--- config.mk ---
export PLATFORM = ihp-sg13g2
export DESIGN_NAME = arilla_serial_tx
export DESIGN_NICKNAME = d
export VERILOG_FILES = /design/src/rtl/arilla_serial_tx.sv
export SDC_FILE = /design/constraint.sdc
export NUM_CORES = 1
export LEC_CHECK = 0
export BUFFER_PORTS_ARGS = -buffer_cell sg13g2_buf_4
export CELL_PAD_IN_SITES_DETAIL_PLACEMENT = 2
export CELL_PAD_IN_SITES_GLOBAL_PLACEMENT = 2
export CORE_MARGIN = 20
export CORE_UTILIZATION = 43
export CTS_CLUSTER_SIZE = 5
export DETAILED_ROUTE_END_ITERATION = 7
export PLACE_DENSITY = 0.94
export SLEW_MARGIN = 20
export SYNTH_ARGS = -nofsm -noshare
export SYNTH_HDL_FRONTEND = slang
export SYNTH_SLANG_ARGS = --single-unit
--- constraint.sdc ---
create_clock -name clk -period 4.03 [get_ports clk]
set_input_delay 0.806 -clock clk [delete_from_list [all_inputs] [get_ports clk]]
set_output_delay 0.806 -clock clk [all_outputs]
set_load 0.01 [all_outputs]
--- src/rtl/arilla_serial_tx.sv ---
// Serial transmitter that drains the arillaBus send FIFO.
// Each byte is sent as a start bit, DATA_W data bits LSB first, then STOP_BITS stop bits.
module arilla_serial_tx #(
  parameter int unsigned DATA_W    = 8,
  parameter int unsigned STOP_BITS = 1
) (
  input  logic              clk,
  input  logic              rst_n,
  input  logic [31:0]       bit_time,
  input  logic              start_trans,
  input  logic              inv,
  input  logic [DATA_W-1:0] fifo_dout,
  input  logic              fifo_ne,
  output logic              fifo_rd,
  output logic              tx,
  output logic              trans_ip,
  output logic              tx_done
);

  localparam int unsigned BW = $clog2(DATA_W) + 1;
  localparam logic [BW-1:0] LAST_BIT  = BW'(DATA_W - 1);
  localparam logic [1:0]    LAST_STOP = 2'(STOP_BITS - 1);

  typedef enum logic [2:0] {
    S_IDLE,
    S_LOAD,
    S_START,
    S_DATA,
    S_STOP
  } state_t;

  state_t            state_q, state_d;
  logic              line_q, line_d;
  logic              fifo_rd_d, tx_done_d;
  logic [31:0]       cnt_q, cnt_d;
  logic [31:0]       bt_q, bt_d;
  logic [DATA_W-1:0] shreg_q, shreg_d;
  logic [DATA_W-1:0] shreg_shifted;
  logic [BW-1:0]     bitcnt_q, bitcnt_d;
  logic [1:0]        stopcnt_q, stopcnt_d;
  logic [31:0]       bt_eff;

  assign bt_eff        = (bit_time == 32'd0) ? 32'd1 : bit_time;
  assign shreg_shifted = shreg_q >> 1;

  // NOTE: every always_comb output gets its default first, so no path can infer a latch.
  always_comb begin
    state_d   = state_q;
    line_d    = line_q;
    cnt_d     = cnt_q;
    bt_d      = bt_q;
    shreg_d   = shreg_q;
    bitcnt_d  = bitcnt_q;
    stopcnt_d = stopcnt_q;
    fifo_rd_d = 1'b0;
    tx_done_d = 1'b0;

    unique case (state_q)
      S_IDLE: begin
        if (start_trans && fifo_ne) begin
          state_d   = S_LOAD;
          fifo_rd_d = 1'b1;
        end
      end

      S_LOAD: begin
        // The head word is still valid here; the pop takes effect at this same edge.
        shreg_d   = fifo_dout;
        bt_d      = bt_eff;
        cnt_d     = bt_eff - 32'd1;
        bitcnt_d  = '0;
        stopcnt_d = '0;
        line_d    = 1'b0;
        state_d   = S_START;
      end

      S_START: begin
        if (cnt_q == 32'd0) begin
          state_d = S_DATA;
          line_d  = shreg_q[0];
          cnt_d   = bt_q - 32'd1;
        end else begin
          cnt_d = cnt_q - 32'd1;
        end
      end

      S_DATA: begin
        if (cnt_q == 32'd0) begin
          cnt_d = bt_q - 32'd1;
          if (bitcnt_q == LAST_BIT) begin
            state_d = S_STOP;
            line_d  = 1'b1;
          end else begin
            shreg_d  = shreg_shifted;
            line_d   = shreg_shifted[0];
            bitcnt_d = bitcnt_q + 1'b1;
          end
        end else begin
          cnt_d = cnt_q - 32'd1;
        end
      end

      S_STOP: begin
        if (cnt_q == 32'd0) begin
          if (stopcnt_q == LAST_STOP) begin
            tx_done_d = 1'b1;
            if (fifo_ne) begin
              state_d   = S_LOAD;
              fifo_rd_d = 1'b1;
            end else begin
              state_d = S_IDLE;
            end
          end else begin
            stopcnt_d = stopcnt_q + 1'b1;
            cnt_d     = bt_q - 32'd1;
          end
        end else begin
          cnt_d = cnt_q - 32'd1;
        end
      end

      default: state_d = S_IDLE;
    endcase
  end

  // NOTE: sequential state uses non-blocking assignments so all flops update together.
  always_ff @(posedge clk or negedge rst_n) begin
    if (!rst_n) begin
      state_q   <= S_IDLE;
      line_q    <= 1'b1;
      fifo_rd   <= 1'b0;
      tx_done   <= 1'b0;
      cnt_q     <= '0;
      bt_q      <= '0;
      shreg_q   <= '0;
      bitcnt_q  <= '0;
      stopcnt_q <= '0;
    end else begin
      state_q   <= state_d;
      line_q    <= line_d;
      fifo_rd   <= fifo_rd_d;
      tx_done   <= tx_done_d;
      cnt_q     <= cnt_d;
      bt_q      <= bt_d;
      shreg_q   <= shreg_d;
      bitcnt_q  <= bitcnt_d;
      stopcnt_q <= stopcnt_d;
    end
  end

  assign trans_ip = (state_q != S_IDLE);
  assign tx       = line_q ^ inv;

endmodule

* After elaboration in Yosys (flattened, before gate mapping) *
Index checks and enable logic that the tools add are counted.

word-level totals
  register bits = 84
  input bits = 45
  output and inout port bits = 4
  logic and storage cells = 79

cells by class
  $add $sub $neg = 5
  equal/unequal tests = 14
  multiplexer cells = 34
  bitwise gates (word level) = 1
  reductions and logical operators = 16

operator list
  cell                   number
  $mux 32                4
  $pmux 32 s3            1
  $sub 32x1->32 const B  3
  $logic_not 32->1       2
  $mux 3                 6
  $mux 8                 2
  $ne 2x2->1 const B     8
  $pmux 8 s2             1
  $pmux 3 s5             1
  $mux 1                 11
  $reduce_and 3->1       3
  $reduce_bool 3->1      3
  $mux 4                 2
  $pmux 4 s2             1
  $eq 3x2->1 const B     2
  $reduce_and 6->1       1
  $add 4x1->4 const B    1
  $eq 4x3->1 const B     1
  $mux 2                 2
  $pmux 2 s2             1
  $reduce_bool 2->1      2
  $eq 3x1->1 const B     1
  $eq 3x3->1 const B     1
  $logic_not 3->1        1
  9 further kinds        9

* Longest topological paths before layout *
Gate-level depths: netlist (run 1).

  depth in word-level cells = 4
  gate-level depth with buffers = 13
  mapped depth without buffers = 9

* Worst setup path after synthesis (run 1) *
Ideal clock, no wire load.

  path type = input to register
  start = input port bit_time[14]
  end = register cnt_q[31]
  arrival time = 2.141 ns
  required time = 3.908 ns
  slack = 1.767 ns
  stages = 10
  buffers on the path = 1
  cell sequence = or3_1 or3_1 nand2b_1 a221oi_1 and4_1 nand4_1 buf_4 nor4_2 xnor2_1 o21ai_1

between the ends
  cells in the longest elaborated chain, start to end = 4

RTL lines
  what                  line  text
  from (decl)           9     input logic [31:0] bit_time,
  $logic_not 32->1      43    assign bt_eff = (bit_time == 32'd0) ? 32'd1 : bit_time;
  $mux 32 (*)           43
  $sub 32x1->32 (*)     70    cnt_d = bt_eff - 32'd1;
  $pmux 32 s3 (*)       58    unique case (state_q)
  to (signal assigned)  143   cnt_q <= cnt_d;
  to (decl)             35    logic [31:0] cnt_q, cnt_d;

Every way passes the cells marked *; elsewhere a longest branch is shown, timed or not.
A chain may end at the register's enable or synchronous reset.

* Final worst setup path (run 1) *
  start = register cnt_q[31]
  end = register cnt_q[21]

between the ends
  cells in the longest elaborated chain, start to end = 3
  elaborated cells between the ends (all ways) = 6
  those cells by class = eq/ne (1); mux (3); reduce/logical (2)

RTL lines
  what                                                    line
  $logic_not 32->1 (*)                                    78, 88, 104
  $mux 32 (tied with other cells)                         78, 88
  $pmux 32 s3 / $reduce_and 2->1 (equally long branches)  n/a

Marked as above.

==> results of run 1 <==
## Yosys cell counts (5+ instances only)
cell	count	area (um^2)
and2_1	16	145.2
dfrbpq_1	84	4115
a22oi_1	13	141.0
xor2_1	10	145.2
mux2_1	22	399.2
nor3_1	12	108.9
xnor2_1	10	145.2
buf_2	7	63.50
buf_4	11	159.7
or2_1	9	81.65
buf_1	20	145.2
inv_1	35	190.5
nor4_1	20	217.7
and3_1	5	63.50
a21o_1	6	76.20
nor2b_1	7	63.50
a21oi_1	54	489.9
a221oi_1	8	116.1
nand3_1	18	163.3
o21ai_1	88	798.3
nor2_1	55	399.2
nand4_1	12	130.6
nand2_1	51	370.1
## metrics by stage
step,power [mW],std cells,hold slack [ns]
after floorplan,1.408,606,0.2574
after global placement,1.497,668,0.2670
after detailed placement,1.515,668,0.2773
after CTS,2.429,697,0.2853
after global routing,2.497,697,0.3077
final,2.429,697,0.2860
## logic make-up after synthesis
family,count (synthesis),synth area share [%]
multiplexers,22,4.307
AND/OR/NAND/NOR,231,22.81
flip-flops,84,44.40
AO/OA/AOI/OAI,171,17.81
buffers and inverters,78,7.538
XOR/XNOR,20,3.133
## critical path, cell delays in order (launching register included)
cell and delay [ns]:
dfrbpq_1 0.21, nor4_1 0.41, and4_1 0.30, nand3_1 0.25, nor3_1 0.22, nor2_1 0.14
nor2_1 0.36, buf_2 0.22, buf_1 0.15, buf_1 0.15, buf_1 0.20, nor3_1 0.12
a21oi_1 0.09
## layout make-up
cell class	count	share of cell area (%)
inverters	35	1.783
multi-input cells	444	41.68
clock inverters	12	0.6112
clock buffers	17	7.012
flip-flops and latches	84	38.51
repair buffers	105	10.41
## layer usage
metal	part of all wire (%)	wire [um]
Metal2	55	14120
Metal3	39	10120
Metal4	5.6	1427
Metal5	0.097	25
## where the power goes
group	internal (mW)	switching, mW	total, mW
Clock	0.603	0.289	0.892
Combinational	0.114	0.161	0.275
Sequential	1.21	0.0568	1.26
## final timing paths
path                       slack, ns  cells after the start                     end
setup / recovery                1.08                     12   cnt_q[21]$_DFFE_PN0P_
hold / removal                  0.29                      2  shreg_q[6]$_DFFE_PN0P_
setup reg to reg                1.08                     12   cnt_q[21]$_DFFE_PN0P_
hold reg to reg                 0.29                      2  shreg_q[6]$_DFFE_PN0P_
max in group asynchronous       2.49                      4  shreg_q[2]$_DFFE_PN0P_
min in group asynchronous       0.72                      1    bt_q[19]$_DFFE_PN0P_
## state kept, by name (all words and copies together) (netlist names)
signal     count
bitcnt_q       4
bt_q          32
cnt_q         32
fifo_rd        1
line_q         1
shreg_q        8
state_q        3
stopcnt_q      2
tx_done        1
==> impl_metrics.tcl, run 1 <==
set metrics [dict create \
    timing.final.ws_setup_ns 1.083 \
    nets 732 \
    drc 0 \
    die_x_um 186.8 \
    synth-seq-cells 84 \
    seqCellArea_um2 4115 \
    cts_tree "built" \
    start_kind "flip-flop" \
    ys_types 39 \
    fin_crit_sh_pct 73.13 \
    grt_pass1_wl_um 39820 \
    required_ns 4.20 \
    synth_cells 606 \
    ys_seq_area_share_pct 44.40 \
    fp.dieArea_um2 34900 \
    dpl.hpwl_um 18210 \
    path_clk_slew_ns 0.03 \
    antenna_left 0 \
    globalplace.congestion 0.4945 \
    busiest_layer "Metal2" \
    final_core_util_pct 50.82 \
    crit_start "cnt_q[31]$_DFFE_PN0P_" \
    grt.metal4_usage_pct 0.5085 \
    num_tap_cells 0 \
    multi_input_area_um2 4454 \
    dpl_cell_area_um2 9872 \
    fin_skew_ns 0.006044 \
    hold_class "flip-flop to flip-flop" \
    synthFlopType "dfrbpq_1" \
    rows 38 \
    drv_fanout 1 \
    hold_buffers 0 \
    wl_per_cell_um 36.86 \
    hold_viol_final 0 \
    cts_setup_buffers 0 \
    synth.avg_cell_area_um2 15.29 \
    areaGrowthSynthToFinish_pct 15.31 \
    crit_arrival_ns 3.12 \
    drv_slew 0 \
    final_common_cell "o21ai_1" \
    grtUsageTotal_pct 10.28 \
    power_leakage_nw 700.2 \
    synth_nets 651 \
    max-slew-margin-rel_pct 80.02 \
    start_util_pct 44.07 \
    clock-sinks 84 \
    grt.metal2_usage_pct 28.48 \
    cap_viol_max_count 0 \
    power-per-cell-area_nw_per_um2 227.3 \
    rsz0062_at_grt "no" \
    design_area_um2 10690 \
    status "complete, but fails checks" \
    fillCellCount 1324 \
    place_ws_ns 1.166 \
    cts_buffers 17 \
    clock_latency_ns 0.30 \
    place.port_buffers 48 \
    drive_above_1_share_pct 11.33 \
    grt_max_degree 17 \
    min_from "shreg_q[6]$_DFFE_PN0P_" \
    ctsHtreeMaxLevel 4 \
    syn_area_um2 9268 \
    ctsResizeCount 0 \
    vias 5075 \
    r2r_start "cnt_q[31]$_DFFE_PN0P_" \
    timing_worst_setup_path_type "flip-flop to flip-flop" \
    max_freq_mhz 339.3 \
    critPathMaxFanout 8 \
    tightest_slew_ns 0.5009 \
    core-area_um2 21030 \
    vias_per_cell 7.281 \
    setup_tns_ns 0 \
    violations "fanout limit" \
    antenna_found_initial 0 \
    drt_wl_total_um 25690 \
    grtUsagemetal3_pct 13.87 \
    finalWorstPathRequiredPeriod_ns 2.947 \
    antenna_cells 0 \
    drt_iter0_markers 387 \
    first_pass_iters 5 \
    worst_setup_path_end_kind "flip-flop" \
    clk_path_buf_depth 2 \
    setup_viol 0 \
    final_cell_mix "o21ai_1, dfrbpq_1, buf_1" \
    root_buffer "buf_8" \
    fp.dieH_um 186.8 \
    vdd_drop_max_v 0.003770 \
    ios 49 \
    grt_pass1_vias 5317 \
    grt_overflow 0 \
    yosys_warnings 1 \
]
Note: power is estimated with default switching activity, not from simulation.
==> run 2, diff against run 1 <==
- CORE_UTILIZATION: 43 -> 36
- PLACE_DENSITY: 0.94 -> 0.84
- clock period: 4.03 -> 2.6 ns (I/O delays scaled with it)
==> run 2 against run 1 <==
  * The run still ends with fanout limit unresolved
  * Routed wire length decreased by 6.7%
  * Die area is 15% higher
  * Worst setup slack got worse by 0.88 ns
  * Global-route usage shrank 2.2 points
  * Clock-buffer cell count is the same
  * Register-to-register slack got worse by 0.88 ns
  * Core utilization is 7.2 points lower
  * Hold slack lost 0.0054 ns
  * Sequential share of layout area down 0.39 points
  * Combinational power rose by 46%
  * Via count fell by 3.2%
  * Critical path type unchanged
  * Highest routed layer is now Metal4
==> impl_metrics.tcl, run 2 (same netlist as run 1, synthesis figures left out) <==
set metrics [dict create \
    status "complete, but fails checks" \
    violations "fanout limit" \
    drt_wl_total_um 23980 \
    clock-sinks 84 \
    power_leakage_nw 920.9 \
    path_cells "inv_1, buf_1, and3_1, a21oi_2, nand4_1, nor4_2, buf_1, buf_1, nand3_1, xnor2_1, a221oi_1, o21ai_1" \
    post-place-cells 678 \
    ios 49 \
    drt_iter0_markers 240 \
    critical_path_cell_count 12 \
    fillCellCount 1640 \
    setup_viol 0 \
    rsz0062_at_grt "no" \
    timing.final.ws_setup_ns 0.2023 \
    vias_per_cell 6.929 \
    drv_slew 0 \
    path_clk_slew_ns 0.03 \
    start_util_pct 37.41 \
    antenna_found_initial 0 \
    drv_fanout 1 \
    critPathMaxFanout 7 \
    final_cell_mix "o21ai_1, dfrbpq_1, buf_1" \
    grt_overflow 0 \
    grt_pass1_wl_um 36770 \
    core-area_um2 24770 \
    grtUsageTotal_pct 8.101 \
    total_power_mw 3.740 \
    place_ws_ns 0.2001 \
    antenna_cells 0 \
    cpMostUsedCell "buf_1" \
    critical_path.top_delay_family "simple AND/OR/NAND/NOR gates" \
    vias 4913 \
    hold_buffers 0 \
    start_kind "flip-flop" \
    cts_tree "built" \
    top_regs "bt_q: 32 flops, cnt_q: 32 flops, shreg_q: 8 flops" \
    crit_start "state_q[1]$_DFFE_PN0P_" \
    drive_above_1_share_pct 12.13 \
    design_area_um2 10800 \
    critical_path.endpoint "cnt_q[12]$_DFFE_PN0P_" \
    hold_viol_final 0 \
    finalWorstPathRequiredPeriod_ns 2.398 \
    grtUsagemetal3_pct 11.65 \
    crit_slowest_cell "nor4_2" \
    nets 744 \
    grt_pass1_vias 5152 \
    multi_input_area_um2 4465 \
    r2r-end "cnt_q[12]$_DFFE_PN0P_" \
    wl_per_cell_um 33.82 \
    antenna_left 0 \
    first_pass_iters 4 \
    rows 41 \
    max-slew-margin-rel_pct 76.09 \
    areaGrowthSynthToFinish_pct 16.48 \
    cap_viol_max_count 0 \
    clock_latency_ns 0.32 \
    dpl_cell_area_um2 9954 \
    critPathMaxStageDelay_ns 0.36 \
    fp.dieH_um 200.5 \
    rr_worst_depth 12 \
    grt.metal2_usage_pct 21.80 \
    timing_worst_setup_path_type "flip-flop to flip-flop" \
    busiest_layer "Metal2" \
    num_tap_cells 0 \
    cp_num_buf_inv 4 \
    final_cells 709 \
    worst_setup_path_end_kind "flip-flop" \
    r2r_setup_slack_ns 0.20 \
    power-per-cell-area_nw_per_um2 346.4 \
    holdWs_ns 0.2807 \
    grt_max_degree 17 \
    clk_path_buf_depth 2 \
    fin_skew_ns 0.02686 \
    place.port_buffers 48 \
    fp.dieArea_um2 40180 \
    final_core_util_pct 43.58 \
    fin_crit_sh_pct 92.22 \
    die_x_um 200.5 \
    tightest_slew_ns 0.5996 \
    drc 0 \
    hold_class "flip-flop to flip-flop" \
    cts_buffers 17 \
    root_buffer "buf_8" \
    max_freq_mhz 417.1 \
    vdd_drop_max_v 0.002438 \
    dpl.hpwl_um 18720 \
    required_ns 2.79 \
    seqCellArea_um2 4115 \
    r2r_start "state_q[1]$_DFFE_PN0P_" \
    final_common_cell "o21ai_1" \
    grt.metal4_usage_pct 0.1114 \
    crit_arrival_ns 2.59 \
    setup_tns_ns 0 \
    ctsHtreeMaxLevel 4 \
    globalplace.congestion 0.4936 \
]
run 2: cell count changes in the layout (fill, tap and decap cells not counted):
cell / before / now
nor4_2: 4 / 5
buf_2: 1 / 7
nor4_1: 20 / 19
buf_1: 56 / 62
run 2: worst min-delay path by stage:
stage                            startpoint                       to  slack, ns  depth (start not counted)
finish              bitcnt_q[3]$_DFFE_PN0P_  bitcnt_q[3]$_DFFE_PN0P_       0.28                          1
global route        bitcnt_q[3]$_DFFE_PN0P_  bitcnt_q[3]$_DFFE_PN0P_       0.29                          1
CTS                 bitcnt_q[3]$_DFFE_PN0P_  bitcnt_q[3]$_DFFE_PN0P_       0.28                          1
detailed placement  bitcnt_q[3]$_DFFE_PN0P_  bitcnt_q[3]$_DFFE_PN0P_       0.27                          1
global placement    bitcnt_q[3]$_DFFE_PN0P_  bitcnt_q[3]$_DFFE_PN0P_       0.27                          1
floorplan           bitcnt_q[3]$_DFFE_PN0P_  bitcnt_q[3]$_DFFE_PN0P_       0.26                          1
run 2: area by class of cell:
type | instances | area share, %
Multi-Input combinational cell | 444 | 41.36
Sequential cell | 84 | 38.12
Timing Repair Buffer | 117 | 11.21
Clock buffer | 17 | 6.941
Inverter | 35 | 1.765
Clock inverter | 12 | 0.6050
run 2: where the power goes:
group	internal, mW	switching, mW
combinational	0.177	0.224
clock	0.937	0.446
sequential	1.87	0.0868
run 2: layer usage:
| metal | routed length (um) | share of wire, % |
|---|---|---|
| Metal5 | 0 | 0 |
| Metal4 | 657 | 2.7 |
| Metal3 | 9765 | 41 |
| Metal2 | 13560 | 57 |
run 2: timing repair:
item	in CTS	in global routing
setup buffers	0	2
gates resized for setup	0	2
endpoints found under the setup margin	0	10
==> run 3, diff against run 2 <==
- RECOVER_POWER: not set -> 25
==> run 3 against run 2 <==
  * The flow still finishes with violations (fanout limit)
  * Sequential cell count is the same
  * Cell count is the same
  * Sequential power is essentially flat
==> impl_metrics.tcl, run 3 (same netlist as run 1, synthesis figures left out) <==
set metrics [dict create \
    fp.dieH_um 200.5 \
    critPathMaxFanout 7 \
    total_power_mw 3.739 \
    drt_wl_total_um 23990 \
    drv_slew 0 \
    switching_power_mw 0.7568 \
    core-area_um2 24770 \
    max-slew-margin-rel_pct 76.09 \
    max_freq_mhz 417.1 \
    violations "fanout limit" \
    final_cells 709 \
    drc 0 \
    vias 4917 \
    dpl_cell_area_um2 9954 \
    netSwitchingFraction_pct 20.24 \
    fillCellCount 1642 \
    post-place-cells 678 \
    hold_class "flip-flop to flip-flop" \
    grtUsageTotal_pct 8.101 \
    cap_viol_max_count 0 \
    hold_viol_final 0 \
    areaGrowthSynthToFinish_pct 16.37 \
    antenna_left 0 \
    drive_above_1_share_pct 11.71 \
    drv_fanout 1 \
    timing_worst_setup_path_type "flip-flop to flip-flop" \
    top_regs "bt_q: 32 flops, cnt_q: 32 flops, shreg_q: 8 flops" \
    antenna_found_initial 0 \
    ios 49 \
    cts_tree "built" \
    fin_skew_ns 0.02686 \
    path_clk_slew_ns 0.03 \
    dpl.hpwl_um 18720 \
    pwr-share-comb_pct 10.7 \
    grt_pass1_vias 5152 \
    first_pass_iters 4 \
    rows 41 \
    wl_per_cell_um 33.83 \
    power_frac_seq_pct 52.3 \
    final_common_cell "o21ai_1" \
    place.port_buffers 48 \
    nets 744 \
    power-per-cell-area_nw_per_um2 346.7 \
    design_area_um2 10780 \
    finalWorstPathRequiredPeriod_ns 2.398 \
    power_leakage_nw 920.9 \
    cts_buffers 17 \
    grt_overflow 0 \
    start_util_pct 37.41 \
    status "complete, but fails checks" \
    vdd_drop_max_v 0.002438 \
    num_tap_cells 0 \
    fin_crit_sh_pct 92.22 \
    start_kind "flip-flop" \
    internal_power_mw 2.981 \
    holdWs_ns 0.2807 \
    clock_latency_ns 0.32 \
    drt_iter0_markers 243 \
    die_x_um 200.5 \
    wl_metal2_um 13560 \
    grt_max_degree 17 \
    wl_metal4_um 661 \
    globalplace.congestion 0.4936 \
    required_ns 2.79 \
    setup_viol 0 \
    root_buffer "buf_8" \
    seqCellArea_um2 4115 \
    tightest_slew_ns 0.5996 \
    clkPwrFrac_pct 37.0 \
    antenna_cells 0 \
    ctsHtreeMaxLevel 4 \
    rsz0062_at_grt "no" \
    routed-wl-metal3_um 9762 \
    grt_pass1_wl_um 36770 \
    setup_tns_ns 0 \
    fp.dieArea_um2 40180 \
    vias_per_cell 6.935 \
    clock-sinks 84 \
    crit_arrival_ns 2.59 \
    multi_input_area_um2 4465 \
    clk_path_buf_depth 2 \
    worst_setup_path_end_kind "flip-flop" \
    hold_buffers 0 \
    final_cell_mix "o21ai_1, dfrbpq_1, buf_1" \
]
-- run 3: changes by cell type in the layout (fill, tap and decap cells not counted) --
cell   delta
buf_4     -1
buf_2     -2
buf_1     +3
-- run 3: routing by layer --
layer	vias up	share of wire, %	GRT usage, %
Metal5	-	0	0
Metal4	0	2.8	0.1114
Metal3	121	41	11.65
Metal2	2400	57	21.80
Metal1	2396	-	-
-- run 3: metrics by stage --
step / setup slack (ns) / utilization (%)
after floorplan: 0.6233 / -
after global placement: 0.3000 / 40.18
after detailed placement: 0.2001 / 40.18
after CTS: 0.1348 / 43.47
after global routing: 0.02427 / 43.54
final: 0.2023 / 43.54
-- run 3: final timing paths --
path                                          from                      end  slack (ns)  depth (start not counted)
hold reg to reg            bitcnt_q[3]$_DFFE_PN0P_  bitcnt_q[3]$_DFFE_PN0P_        0.28                          1
hold / removal             bitcnt_q[3]$_DFFE_PN0P_  bitcnt_q[3]$_DFFE_PN0P_        0.28                          1
setup / recovery            state_q[1]$_DFFE_PN0P_    cnt_q[12]$_DFFE_PN0P_        0.20                         12
max in group asynchronous                    rst_n     cnt_q[8]$_DFFE_PN0P_        1.25                          4
min in group asynchronous                    rst_n     bt_q[29]$_DFFE_PN0P_        0.57                          1
setup reg to reg            state_q[1]$_DFFE_PN0P_    cnt_q[12]$_DFFE_PN0P_        0.20                         12
-- run 3: area by class of cell --
class / count / share of cell area, %
timing repair buffer: 117 / 11.12
inverter: 35 / 1.766
sequential: 84 / 38.16
clock inverter: 12 / 0.6057
multi-input combinational: 444 / 41.40
clock buffer: 17 / 6.948
-- run 3: power by group through the flow --
stage | registers, mW | clock network [mW] | logic [mW]
after floorplan | 1.93 | 0 | 0.255
after global placement | 1.96 | 0 | 0.368
after detailed placement | 1.96 | 0 | 0.390
after CTS | 1.95 | 1.40 | 0.395
after global routing | 1.97 | 1.46 | 0.437
final | 1.95 | 1.38 | 0.400
-- run 3: what timing repair did --
item,4_1_cts,5_1_grt
setup endpoints to repair,0,10
gates resized for setup,0,2
setup buffers,0,2
-- run 3: worst max-delay path: stages, from the launching register on --
cell and delay [ns]:
dfrbpq_1 0.27, inv_1 0.19, buf_1 0.19, and3_1 0.13, a21oi_2 0.08, nand4_1 0.18
nor4_2 0.36, buf_1 0.18, buf_1 0.12, nand3_1 0.20, xnor2_1 0.17, a221oi_1 0.14
o21ai_1 0.06
